**config.mk**
```make
export PLATFORM = asap7
export DESIGN_NAME = spm_lsu_flat
export DESIGN_NICKNAME = d
export VERILOG_FILES = /design/src/rtl/spm_lsu_if.sv /design/src/rtl/spm_lsu.sv /design/src/flat_wrapper.sv
export SDC_FILE = /design/constraint.sdc
export NUM_CORES = 1
export LEC_CHECK = 0
export BUFFER_PORTS_ARGS = -buffer_cell BUFx2_ASAP7_75t_R
export CORE_MARGIN = 1
export CORE_UTILIZATION = 30
export CORNER = BC
export DETAILED_ROUTE_END_ITERATION = 16
export GPL_TIMING_DRIVEN = 0
export PLACE_DENSITY_LB_ADDON = 0.2
export SLEW_MARGIN = 0
export SYNTH_ARGS = -nofsm -noshare
export SYNTH_HDL_FRONTEND = slang
export SYNTH_SLANG_ARGS = --single-unit
```
**constraint.sdc**
```tcl
# times in ps, capacitances in fF
create_clock -name clk -period 240 [get_ports clk]
set_input_delay 24 -clock clk [delete_from_list [all_inputs] [get_ports clk]]
set_output_delay 24 -clock clk [all_outputs]
set_load 1 [all_outputs]
```
**src/rtl/spm_lsu_if.sv**
```systemverilog
// Request/response port between the MEM stage and the LSU, and the scratchpad bus.
// Each bundle has a master (initiator) and a slave (target) view.
interface spm_lsu_req_if;
    logic        req_valid;
    logic        req_ready;
    logic        req_we;
    logic [1:0]  req_size;
    logic        req_unsigned;
    logic [31:0] req_addr;
    logic [31:0] req_wdata;
    logic        rsp_valid;
    logic [31:0] rsp_rdata;
    logic        rsp_err;

    modport master (
        output req_valid, req_we, req_size, req_unsigned, req_addr, req_wdata,
        input  req_ready, rsp_valid, rsp_rdata, rsp_err
    );
    modport slave (
        input  req_valid, req_we, req_size, req_unsigned, req_addr, req_wdata,
        output req_ready, rsp_valid, rsp_rdata, rsp_err
    );
endinterface

interface spm_bus_if;
    logic [31:0] spm_addr;
    logic        spm_as_;
    logic        spm_rw;
    logic [31:0] spm_wr_data;
    logic [31:0] spm_rd_data;

    modport master (
        output spm_addr, spm_as_, spm_rw, spm_wr_data,
        input  spm_rd_data
    );
    modport slave (
        input  spm_addr, spm_as_, spm_rw, spm_wr_data,
        output spm_rd_data
    );
endinterface

```
**src/rtl/spm_lsu.sv**
```systemverilog
// Scratchpad load/store unit: byte/half/word accesses, read-modify-write for sub-word stores.
// Latency: error 1 cycle, load / word store 2 cycles, sub-word store 3 cycles after acceptance.
// Backpressure: one request in flight; req_ready only in IDLE, requests seen while busy are ignored.
module spm_lsu #(
    parameter int unsigned SPM_BYTES = 1024,
    parameter logic        READ      = 1'b1,
    parameter logic        WRITE     = 1'b0
) (
    input  logic          clk,
    input  logic          rst,
    spm_lsu_req_if.slave  req,
    spm_bus_if.master     spm
);
    typedef enum logic [1:0] {IDLE, RD, WR, RESP} state_t;

    state_t      state, state_nxt;
    logic        we_q, uns_q;
    logic [1:0]  size_q;
    logic [31:0] addr_q, wdata_q, rword_q;
    logic [31:0] rsp_rdata_q;
    logic        rsp_err_q;

    logic [31:0] req_word_addr, load_val, merged;
    logic [7:0]  rd_byte;
    logic [15:0] rd_half;
    logic        req_err, sub_store;

    assign req_word_addr = {req.req_addr[31:2], 2'b00};
    assign req_err = (req.req_size == 2'd3)
                  || (req.req_size == 2'd1 && req.req_addr[0])
                  || (req.req_size == 2'd2 && req.req_addr[1:0] != 2'b00)
                  || (req_word_addr > 32'(SPM_BYTES - 4));
    assign sub_store = we_q && (size_q != 2'd2);

    // Big-endian lanes: byte offset 0 lives in the top byte of the word.
    always_comb begin
        rd_byte = spm.spm_rd_data[31:24];
        case (addr_q[1:0])
            2'd1:    rd_byte = spm.spm_rd_data[23:16];
            2'd2:    rd_byte = spm.spm_rd_data[15:8];
            2'd3:    rd_byte = spm.spm_rd_data[7:0];
            default: rd_byte = spm.spm_rd_data[31:24];
        endcase
        rd_half = addr_q[1] ? spm.spm_rd_data[15:0] : spm.spm_rd_data[31:16];
        case (size_q)
            2'd0:    load_val = {{24{~uns_q & rd_byte[7]}}, rd_byte};
            2'd1:    load_val = {{16{~uns_q & rd_half[15]}}, rd_half};
            default: load_val = spm.spm_rd_data;
        endcase
    end

    always_comb begin
        merged = rword_q;
        if (size_q == 2'd0) begin
            case (addr_q[1:0])
                2'd0:    merged[31:24] = wdata_q[7:0];
                2'd1:    merged[23:16] = wdata_q[7:0];
                2'd2:    merged[15:8]  = wdata_q[7:0];
                default: merged[7:0]   = wdata_q[7:0];
            endcase
        end else if (addr_q[1]) begin
            merged[15:0] = wdata_q[15:0];
        end else begin
            merged[31:16] = wdata_q[15:0];
        end
    end

    always_ff @(posedge clk) begin
        if (rst) begin
            state       <= IDLE;
            we_q        <= 1'b0;
            uns_q       <= 1'b0;
            size_q      <= 2'd0;
            addr_q      <= '0;
            wdata_q     <= '0;
            rword_q     <= '0;
            rsp_rdata_q <= '0;
            rsp_err_q   <= 1'b0;
        end else begin
            state <= state_nxt;
            case (state)
                IDLE: if (req.req_valid) begin
                    we_q    <= req.req_we;
                    uns_q   <= req.req_unsigned;
                    size_q  <= req.req_size;
                    addr_q  <= req.req_addr;
                    wdata_q <= req.req_wdata;
                    if (req_err) begin
                        rsp_rdata_q <= '0;
                        rsp_err_q   <= 1'b1;
                    end
                end
                RD: begin
                    rword_q <= spm.spm_rd_data;
                    if (!we_q) begin
                        rsp_rdata_q <= load_val;
                        rsp_err_q   <= 1'b0;
                    end
                end
                WR: begin
                    rsp_rdata_q <= '0;
                    rsp_err_q   <= 1'b0;
                end
                default: ;
            endcase
        end
    end

    // Reset gates every strobe combinationally so an interrupted WR cycle never commits.
    always_comb begin
        state_nxt       = state;
        req.req_ready   = 1'b0;
        req.rsp_valid   = 1'b0;
        spm.spm_as_     = 1'b1;
        spm.spm_rw      = READ;
        spm.spm_addr    = '0;
        spm.spm_wr_data = '0;
        case (state)
            IDLE: begin
                if (req.req_valid) begin
                    if (req_err)                                state_nxt = RESP;
                    else if (req.req_we && req.req_size == 2'd2) state_nxt = WR;
                    else                                        state_nxt = RD;
                end
            end
            RD:      state_nxt = we_q ? WR : RESP;
            WR:      state_nxt = RESP;
            default: state_nxt = IDLE;
        endcase
        if (!rst) begin
            case (state)
                IDLE: req.req_ready = 1'b1;
                RD: begin
                    spm.spm_as_  = 1'b0;
                    spm.spm_addr = {addr_q[31:2], 2'b00};
                end
                WR: begin
                    spm.spm_as_     = 1'b0;
                    spm.spm_rw      = WRITE;
                    spm.spm_addr    = {addr_q[31:2], 2'b00};
                    spm.spm_wr_data = sub_store ? merged : wdata_q;
                end
                default: req.rsp_valid = 1'b1;
            endcase
        end
    end

    assign req.rsp_rdata = rsp_rdata_q;
    assign req.rsp_err   = rsp_err_q;
endmodule

```
**src/flat_wrapper.sv**
```systemverilog
// flat-port wrapper written by rule: the top's interface ports become plain ports
module spm_lsu_flat 
#(
    parameter int unsigned SPM_BYTES = 1024,
    parameter logic        READ      = 1'b1,
    parameter logic        WRITE     = 1'b0
)
  (clk, rst, req_req_valid, req_req_we, req_req_size, req_req_unsigned, req_req_addr, req_req_wdata, req_req_ready, req_rsp_valid, req_rsp_rdata, req_rsp_err, spm_spm_addr, spm_spm_as_, spm_spm_rw, spm_spm_wr_data, spm_spm_rd_data);
  spm_lsu_req_if req_i ();
  spm_bus_if spm_i ();
  input  logic clk;
  input  logic rst;
  input wire logic [$bits(req_i.req_valid)-1:0] req_req_valid;
  input wire logic [$bits(req_i.req_we)-1:0] req_req_we;
  input wire logic [$bits(req_i.req_size)-1:0] req_req_size;
  input wire logic [$bits(req_i.req_unsigned)-1:0] req_req_unsigned;
  input wire logic [$bits(req_i.req_addr)-1:0] req_req_addr;
  input wire logic [$bits(req_i.req_wdata)-1:0] req_req_wdata;
  output wire logic [$bits(req_i.req_ready)-1:0] req_req_ready;
  output wire logic [$bits(req_i.rsp_valid)-1:0] req_rsp_valid;
  output wire logic [$bits(req_i.rsp_rdata)-1:0] req_rsp_rdata;
  output wire logic [$bits(req_i.rsp_err)-1:0] req_rsp_err;
  output wire logic [$bits(spm_i.spm_addr)-1:0] spm_spm_addr;
  output wire logic [$bits(spm_i.spm_as_)-1:0] spm_spm_as_;
  output wire logic [$bits(spm_i.spm_rw)-1:0] spm_spm_rw;
  output wire logic [$bits(spm_i.spm_wr_data)-1:0] spm_spm_wr_data;
  input wire logic [$bits(spm_i.spm_rd_data)-1:0] spm_spm_rd_data;
  assign req_i.req_valid = req_req_valid;
  assign req_i.req_we = req_req_we;
  assign req_i.req_size = req_req_size;
  assign req_i.req_unsigned = req_req_unsigned;
  assign req_i.req_addr = req_req_addr;
  assign req_i.req_wdata = req_req_wdata;
  assign req_req_ready = req_i.req_ready;
  assign req_rsp_valid = req_i.rsp_valid;
  assign req_rsp_rdata = req_i.rsp_rdata;
  assign req_rsp_err = req_i.rsp_err;
  assign spm_spm_addr = spm_i.spm_addr;
  assign spm_spm_as_ = spm_i.spm_as_;
  assign spm_spm_rw = spm_i.spm_rw;
  assign spm_spm_wr_data = spm_i.spm_wr_data;
  assign spm_i.spm_rd_data = spm_spm_rd_data;
  spm_lsu #(.SPM_BYTES(SPM_BYTES), .READ(READ), .WRITE(WRITE)) u_core (.clk(clk), .rst(rst), .req(req_i), .spm(spm_i));
endmodule
```
* Yosys cells after proc, flatten, opt, wreduce, memory -nomap -nowiden
Cells that the tools add are included.
** Storage, ports and cells
- Bits in registers :: 135
- Bits of input ports :: 103
- Output and inout port bits :: 101
- Word-level logic and storage cells :: 79
** Operators by class
- Magnitude comparators :: 1
- Eq/ne operators :: 13
- Multiplexer cells :: 36
- Bitwise gates (word level) :: 3
- Reduce and logical (&&, ||, !) cells :: 17
** Operators with widths (count)
- $mux 32 :: 9
- $pmux 32 s3 :: 1
- $pmux 32 s2 :: 1
- $mux 16 :: 3
- $gt 32x10->1 const B :: 1
- $mux 8 :: 4
- $pmux 8 s3 :: 1
- $mux 1 :: 12
- $eq 2x2->1 const B :: 5
- $eq 2x1->1 const B :: 4
- $logic_not 2->1 :: 3
- $mux 2 :: 3
- $ne 2x2->1 const B :: 3
- $pmux 2 s3 :: 1
- $reduce_or 3->1 :: 2
- $logic_and 1x1->1 :: 4
- $reduce_and 4->1 :: 1
- $logic_or 1x1->1 :: 3
- $pmux 1 s3 :: 1
- $reduce_bool 3->1 :: 1
- $and 1x1->1 :: 2
- $ne 2x1->1 const B :: 1
- $reduce_and 2->1 :: 1
- $reduce_bool 2->1 :: 1
- 2 further kinds :: 2

* Logic depth before layout (Yosys ltp)
- Word-level depth :: 8
- Gate-level depth with buffers :: 9

* Worst setup path before layout
OpenSTA, ideal clock, no wires.
- Path type :: register -> output
- Start :: register u_core.size_q[1]
- End :: output spm_spm_wr_data[7]
- Arrival :: 178.5 ps
- Required time :: 216.0 ps
- Path slack :: 37.5 ps
- Cell stages (with the launch flop) :: 10
- Buffers on the path :: 4
- Path through :: DFFHQNx1 -> BUFx6f -> INVx4 -> AO21x1 -> BUFx3 -> AO21x1 -> BUFx3 -> BUFx3 -> NAND2x1 -> OA211x2
** On the way
- Word-level cells in the longest chain between the ends :: 5
- Elaborated cells between the ends (all ways) :: 7
- Those cells by class :: eq/ne: 1; mux: 4; reduce/logical: 2
** RTL lines
- from (decl) :: RTL line spm_lsu.sv:18 : logic [1:0] size_q;
- from (signal assigned) :: RTL line spm_lsu.sv:85 : size_q <= req.req_size;
- $logic_not 2->1 / $ne 2x2->1 (equally long branches) :: RTL line spm_lsu.sv:54, spm_lsu.sv:33
- $mux 32 / $logic_and 1x1->1 (equally long branches) :: RTL line spm_lsu.sv:54, spm_lsu.sv:33
- $mux 32 (*) :: RTL line spm_lsu.sv:141 : spm.spm_wr_data = sub_store ? merged : wdata_q;
- $mux 32 (*) :: RTL line spm_lsu.sv:131 : case (state)
- $mux 32 (*) :: RTL line spm_lsu.sv:130 : if (!rst) begin
- to (decl) :: RTL line flat_wrapper.sv:26 : output wire logic [$bits(spm_i.spm_wr_data)-1:0] spm_spm_wr_data;
Every way passes the cells marked *; elsewhere a longest branch is shown, timed or not.

* Worst setup path in the final report
- Start :: register u_core.state[1]
- End :: output spm_spm_wr_data[13]
** On the way
- Word-level cells in the longest chain between the ends :: 3
** RTL lines
- from (decl) :: RTL line spm_lsu.sv:16 : state_t state, state_nxt;
- from (signal assigned) :: RTL line spm_lsu.sv:80 : state <= state_nxt;
- $eq 2x2->1 :: RTL line spm_lsu.sv:131
- $mux 32 :: RTL line spm_lsu.sv:131
- $mux 32 :: RTL line spm_lsu.sv:130
No other way between the ends.

==> implementation parameters <==
Parameter                              Value

Detailed routing
  Average wire per standard cell ... 2.472 um
  Number of DRC markers in iteration 0 ... 290
  Number of vias in the routed layout ... 9,753
  M2 Routed Length ... 1349 um
  Wire length after detailed routing ... 3399 um
  Antenna Nets Post-Route ... 0
  Per-cell via count in the routed design ... 7.093
  First-pass detailed-route iteration total ... 6
  Remaining DRCs ... 0
  Wire length on M3 ... 1599 um
  M4 routed WL ... 328 um

Synth
  Synthesized flop and latch total ... 135
  Sequential fraction of the synthesis area ... 0.3860
  Post-Syn Instances ... 767
  Area of the mapped netlist ... 102.0 um2
  Mean instance size in the synthesized netlist ... 0.1330 um2
  Most used flip-flop cell after synthesis ... DFFHQNx1
  Count of warnings emitted by yosys ... 1
  Number of distinct standard cells referenced by the synthesized netlist ... 33
  Most common cell in the netlist ... DFFHQNx1
  Top cells by instance count after synthesis ... 135 x DFFHQNx1, 128 x OA211x2, 108 x NAND2x1
  Synth area leaders ... DFFHQNx1 39%, OA211x2 15%, NAND2x1 9.3%
  Fraction of registers with async set or reset after synthesis ... 0
  Area share of the leading cell type in the synthesized netlist ... 0.3860
  Cell type with the largest total area after synthesis ... DFFHQNx1

Final layout
  Post-route design area ... 150.2 um2
  Growth of design area from synthesis to finish ... 47.28%
  Share of final-layout standard cells stronger than drive strength 1 ... 0.6326
  Diodes inserted ... 0
  Number of nets at the end of the flow ... 1,331

Timing
  Max Fclk ... 3.795 GHz
  Hold Violations, Final ... 0
  RSZ-0062 raised after global routing ... yes
  Clock period minus final worst setup slack ... 263.5 ps
  Number of pins with negative max-slew slack in the final report ... 0
  Worst clock skew ... 4.918 ps
  WHS ... 3.482 ps
  Setup_tns ... -738.4 ps
  Share of the clock period used by the worst path after layout ... 1.098
  Final setup slack of the worst path ... -23.48 ps
  Transition time at the pin with the least slew margin ... 63.43 ps
  Slew Limit Headroom ... 0.8018
  Final setup violation count ... 59

Critical path
  Type of the worst setup path ... flop to output pin
  Crit end category ... output pin
  Cells traversed along the worst timing path ... BUFx6f -> INVx2 -> AND3x4 -> INVx2 -> BUFx6f -> AO221x1 -> INVx1 -> BUFx2
  Worst-path maximum fanout ... 10
  Arrival time reported for the critical path endpoint ... 239 ps
  Delay of the slowest cell on the worst path ... 37 ps
  Startpoint class of the critical path ... flop
  Slowest stage cell on the critical path ... DFFHQNx1
  CP Data Required Time ... 216 ps

Place
  Detailed Place HPWL ... 2502 um
  Total placed instance area ... 120.6 um2
  Final GP Congestion ... 0.5554
  Total of buffers placed on input and output ports ... 201

Global route
  All-layer global routing usage ... 0.09629
  Via count of the first global-routing pass ... 9,049
  Pin count of the biggest net entering global routing ... 21
  Wire length of the first global-routing pass ... 4919 um
  Final global-route overflow total ... 0

Job
  Max-cap violations ... 0

Power and ir drop
  Leakage component of the power ... 98.50 nW
  Worst voltage drop across the vdd grid ... 0.006733 V
  Ratio of total power to cell area ... 22,260 nW/um2

Clocking
  Longest Clk Path Bufs ... 2
  Clk Latency, worst-skew pair ... 65 ps
  CTS H-tree depth ... 4
  Number of buffers created by CTS ... 17
  Clock transition at the register clock pins on the worst setup and hold paths after CTS ... 14 ps
  Number of sinks handled by clock tree synthesis ... 135
  CTS tree ... done
  Root buffer selected by CTS ... BUFx4

Floorplanning
  Top Ports ... 204
  Core area ... 332.1 um2
  Area enclosed by the die boundary ... 417.6 um2
  Die H ... 20.44 um
  Die Wd ... 20.44 um
  Row cnt ... 67
  Starting density of the core ... 0.3070

Outcome
  Outcome ... finished with violations
  Violated checks ... setup timing

Hold path
  Kind of path behind the tightest hold check ... input pin to flop
path summary, 6_finish.rpt:
check / start / endpoint / slack [ps] / depth (start not counted)
hold / removal: req_req_addr[25] / u_core.addr_q[25]$_SDFFE_PP0P_ / 3 / 4
setup / recovery: u_core.state[1]$_SDFFE_PP0P_ / spm_spm_wr_data[13] / -23 / 8
hold reg to reg: u_core.req.rsp_rdata[0]$_SDFFE_PP0P_ / u_core.req.rsp_rdata[0]$_SDFFE_PP0P_ / 46 / 2
setup reg to reg: u_core.size_q[1]$_SDFFE_PP0P_ / u_core.req.rsp_rdata[26]$_SDFFE_PP0P_ / -13 / 10
logic make-up (layout without fill, tap and decap cells):
family	Yosys count	after routing	share of synthesized area
AOI/OAI and AO/OA	285	285	0.3437
and+or+nand+nor	205	206	0.1803
buffers and inverters	141	613	0.08951
DFF	135	135	0.3860
other	1	2	0.0004289
sequential cells by signal, indices dropped and copies added (netlist names):
register / flops
u_core.req.rsp_err: 1
u_core.we_q: 1
u_core.size_q: 2
u_core.state: 2
u_core.wdata_q: 32
u_core.req.rsp_rdata: 32
u_core.addr_q: 32
u_core.uns_q: 1
u_core.rword_q: 32
cell type report:
class,instances,area (um2)
well taps,134,3.907
plain buffers,73,7.611
inverters,62,2.872
multi-input cells,491,54.88
tie cells,2,0.08748
fillers,1814,181.9
flip-flops and latches,135,39.40
clock inverters,7,0.9185
clock buffers,25,5.817
repair buffers,446,34.70
critical path: cells and delay by family (launching register included):
family,cells,cell delay [ps]
compound gates,1,25
buf+inv,6,81
flops,1,37
simple gates,1,25
through the flow:
step                  util  power, W  instances  setup slack, ps
floorplan                -  0.001831        768            37.53
global placement    0.3630  0.002038       1103           -1.413
detailed placement  0.3630  0.002037       1103           0.3478
CTS                 0.4440  0.003309       1364           -30.04
global route        0.4522  0.003430       1375           -32.89
finish              0.4522  0.003344       1375           -23.48
power breakdown:
part,switching [W],internal [W],leakage [nW]
combinational,0.000501,0.000610,70.3
clock,0.000401,0.000713,6.23
sequential,0.0000893,0.00103,22.0
total,0.000992,0.00235,98.5
routing by layer:
metal / GRT usage / vias to the layer above / share of wire
M7: 0 / - / 0
M6: 0 / 0 / 0
M5: 0.02677 / 0 / 0.036
M4: 0.03293 / 132 / 0.096
M3: 0.1885 / 629 / 0.47
M2: 0.2218 / 5254 / 0.40
M1: - / 3738 / -
cell usage in the layout (no fill, tap or decap), types with 5 or more instances in the layout:
master    netlist  routed
BUFx2          64     401
DFFHQNx1      135     133
OA211x2       128     128
NAND2x1       108     103
BUFx3           8      79
INVx1          60      57
AO221x1        40      40
AO21x1         41      38
AO32x2         27      27
BUFx6f          6      26
NOR2x1         34      24
AND3x1         22      20
AND2x2         19      18
AOI211x1       16      16
BUFx10          0      16
OA21x2         10      10
NOR2x2          0      10
BUFx4f          1       8
NAND2x2         2       8
AO222x2         8       8
AO22x1         11       7
BUFx12f         0       6
AO22x2          1       5
OR3x1           5       5
OR4x1           5       5
repair_timing:
item | CTS | global route
endpoints found under the hold margin | 127 | 1
setup buffers | 25 | 11
gates resized for setup | 94 | 60
hold buffers | 204 | 1
cloned | 3 | 3
pin swaps | 22 | 20
setup endpoints to repair | 64 | 67
Note: power is estimated with default switching activity, not from simulation.
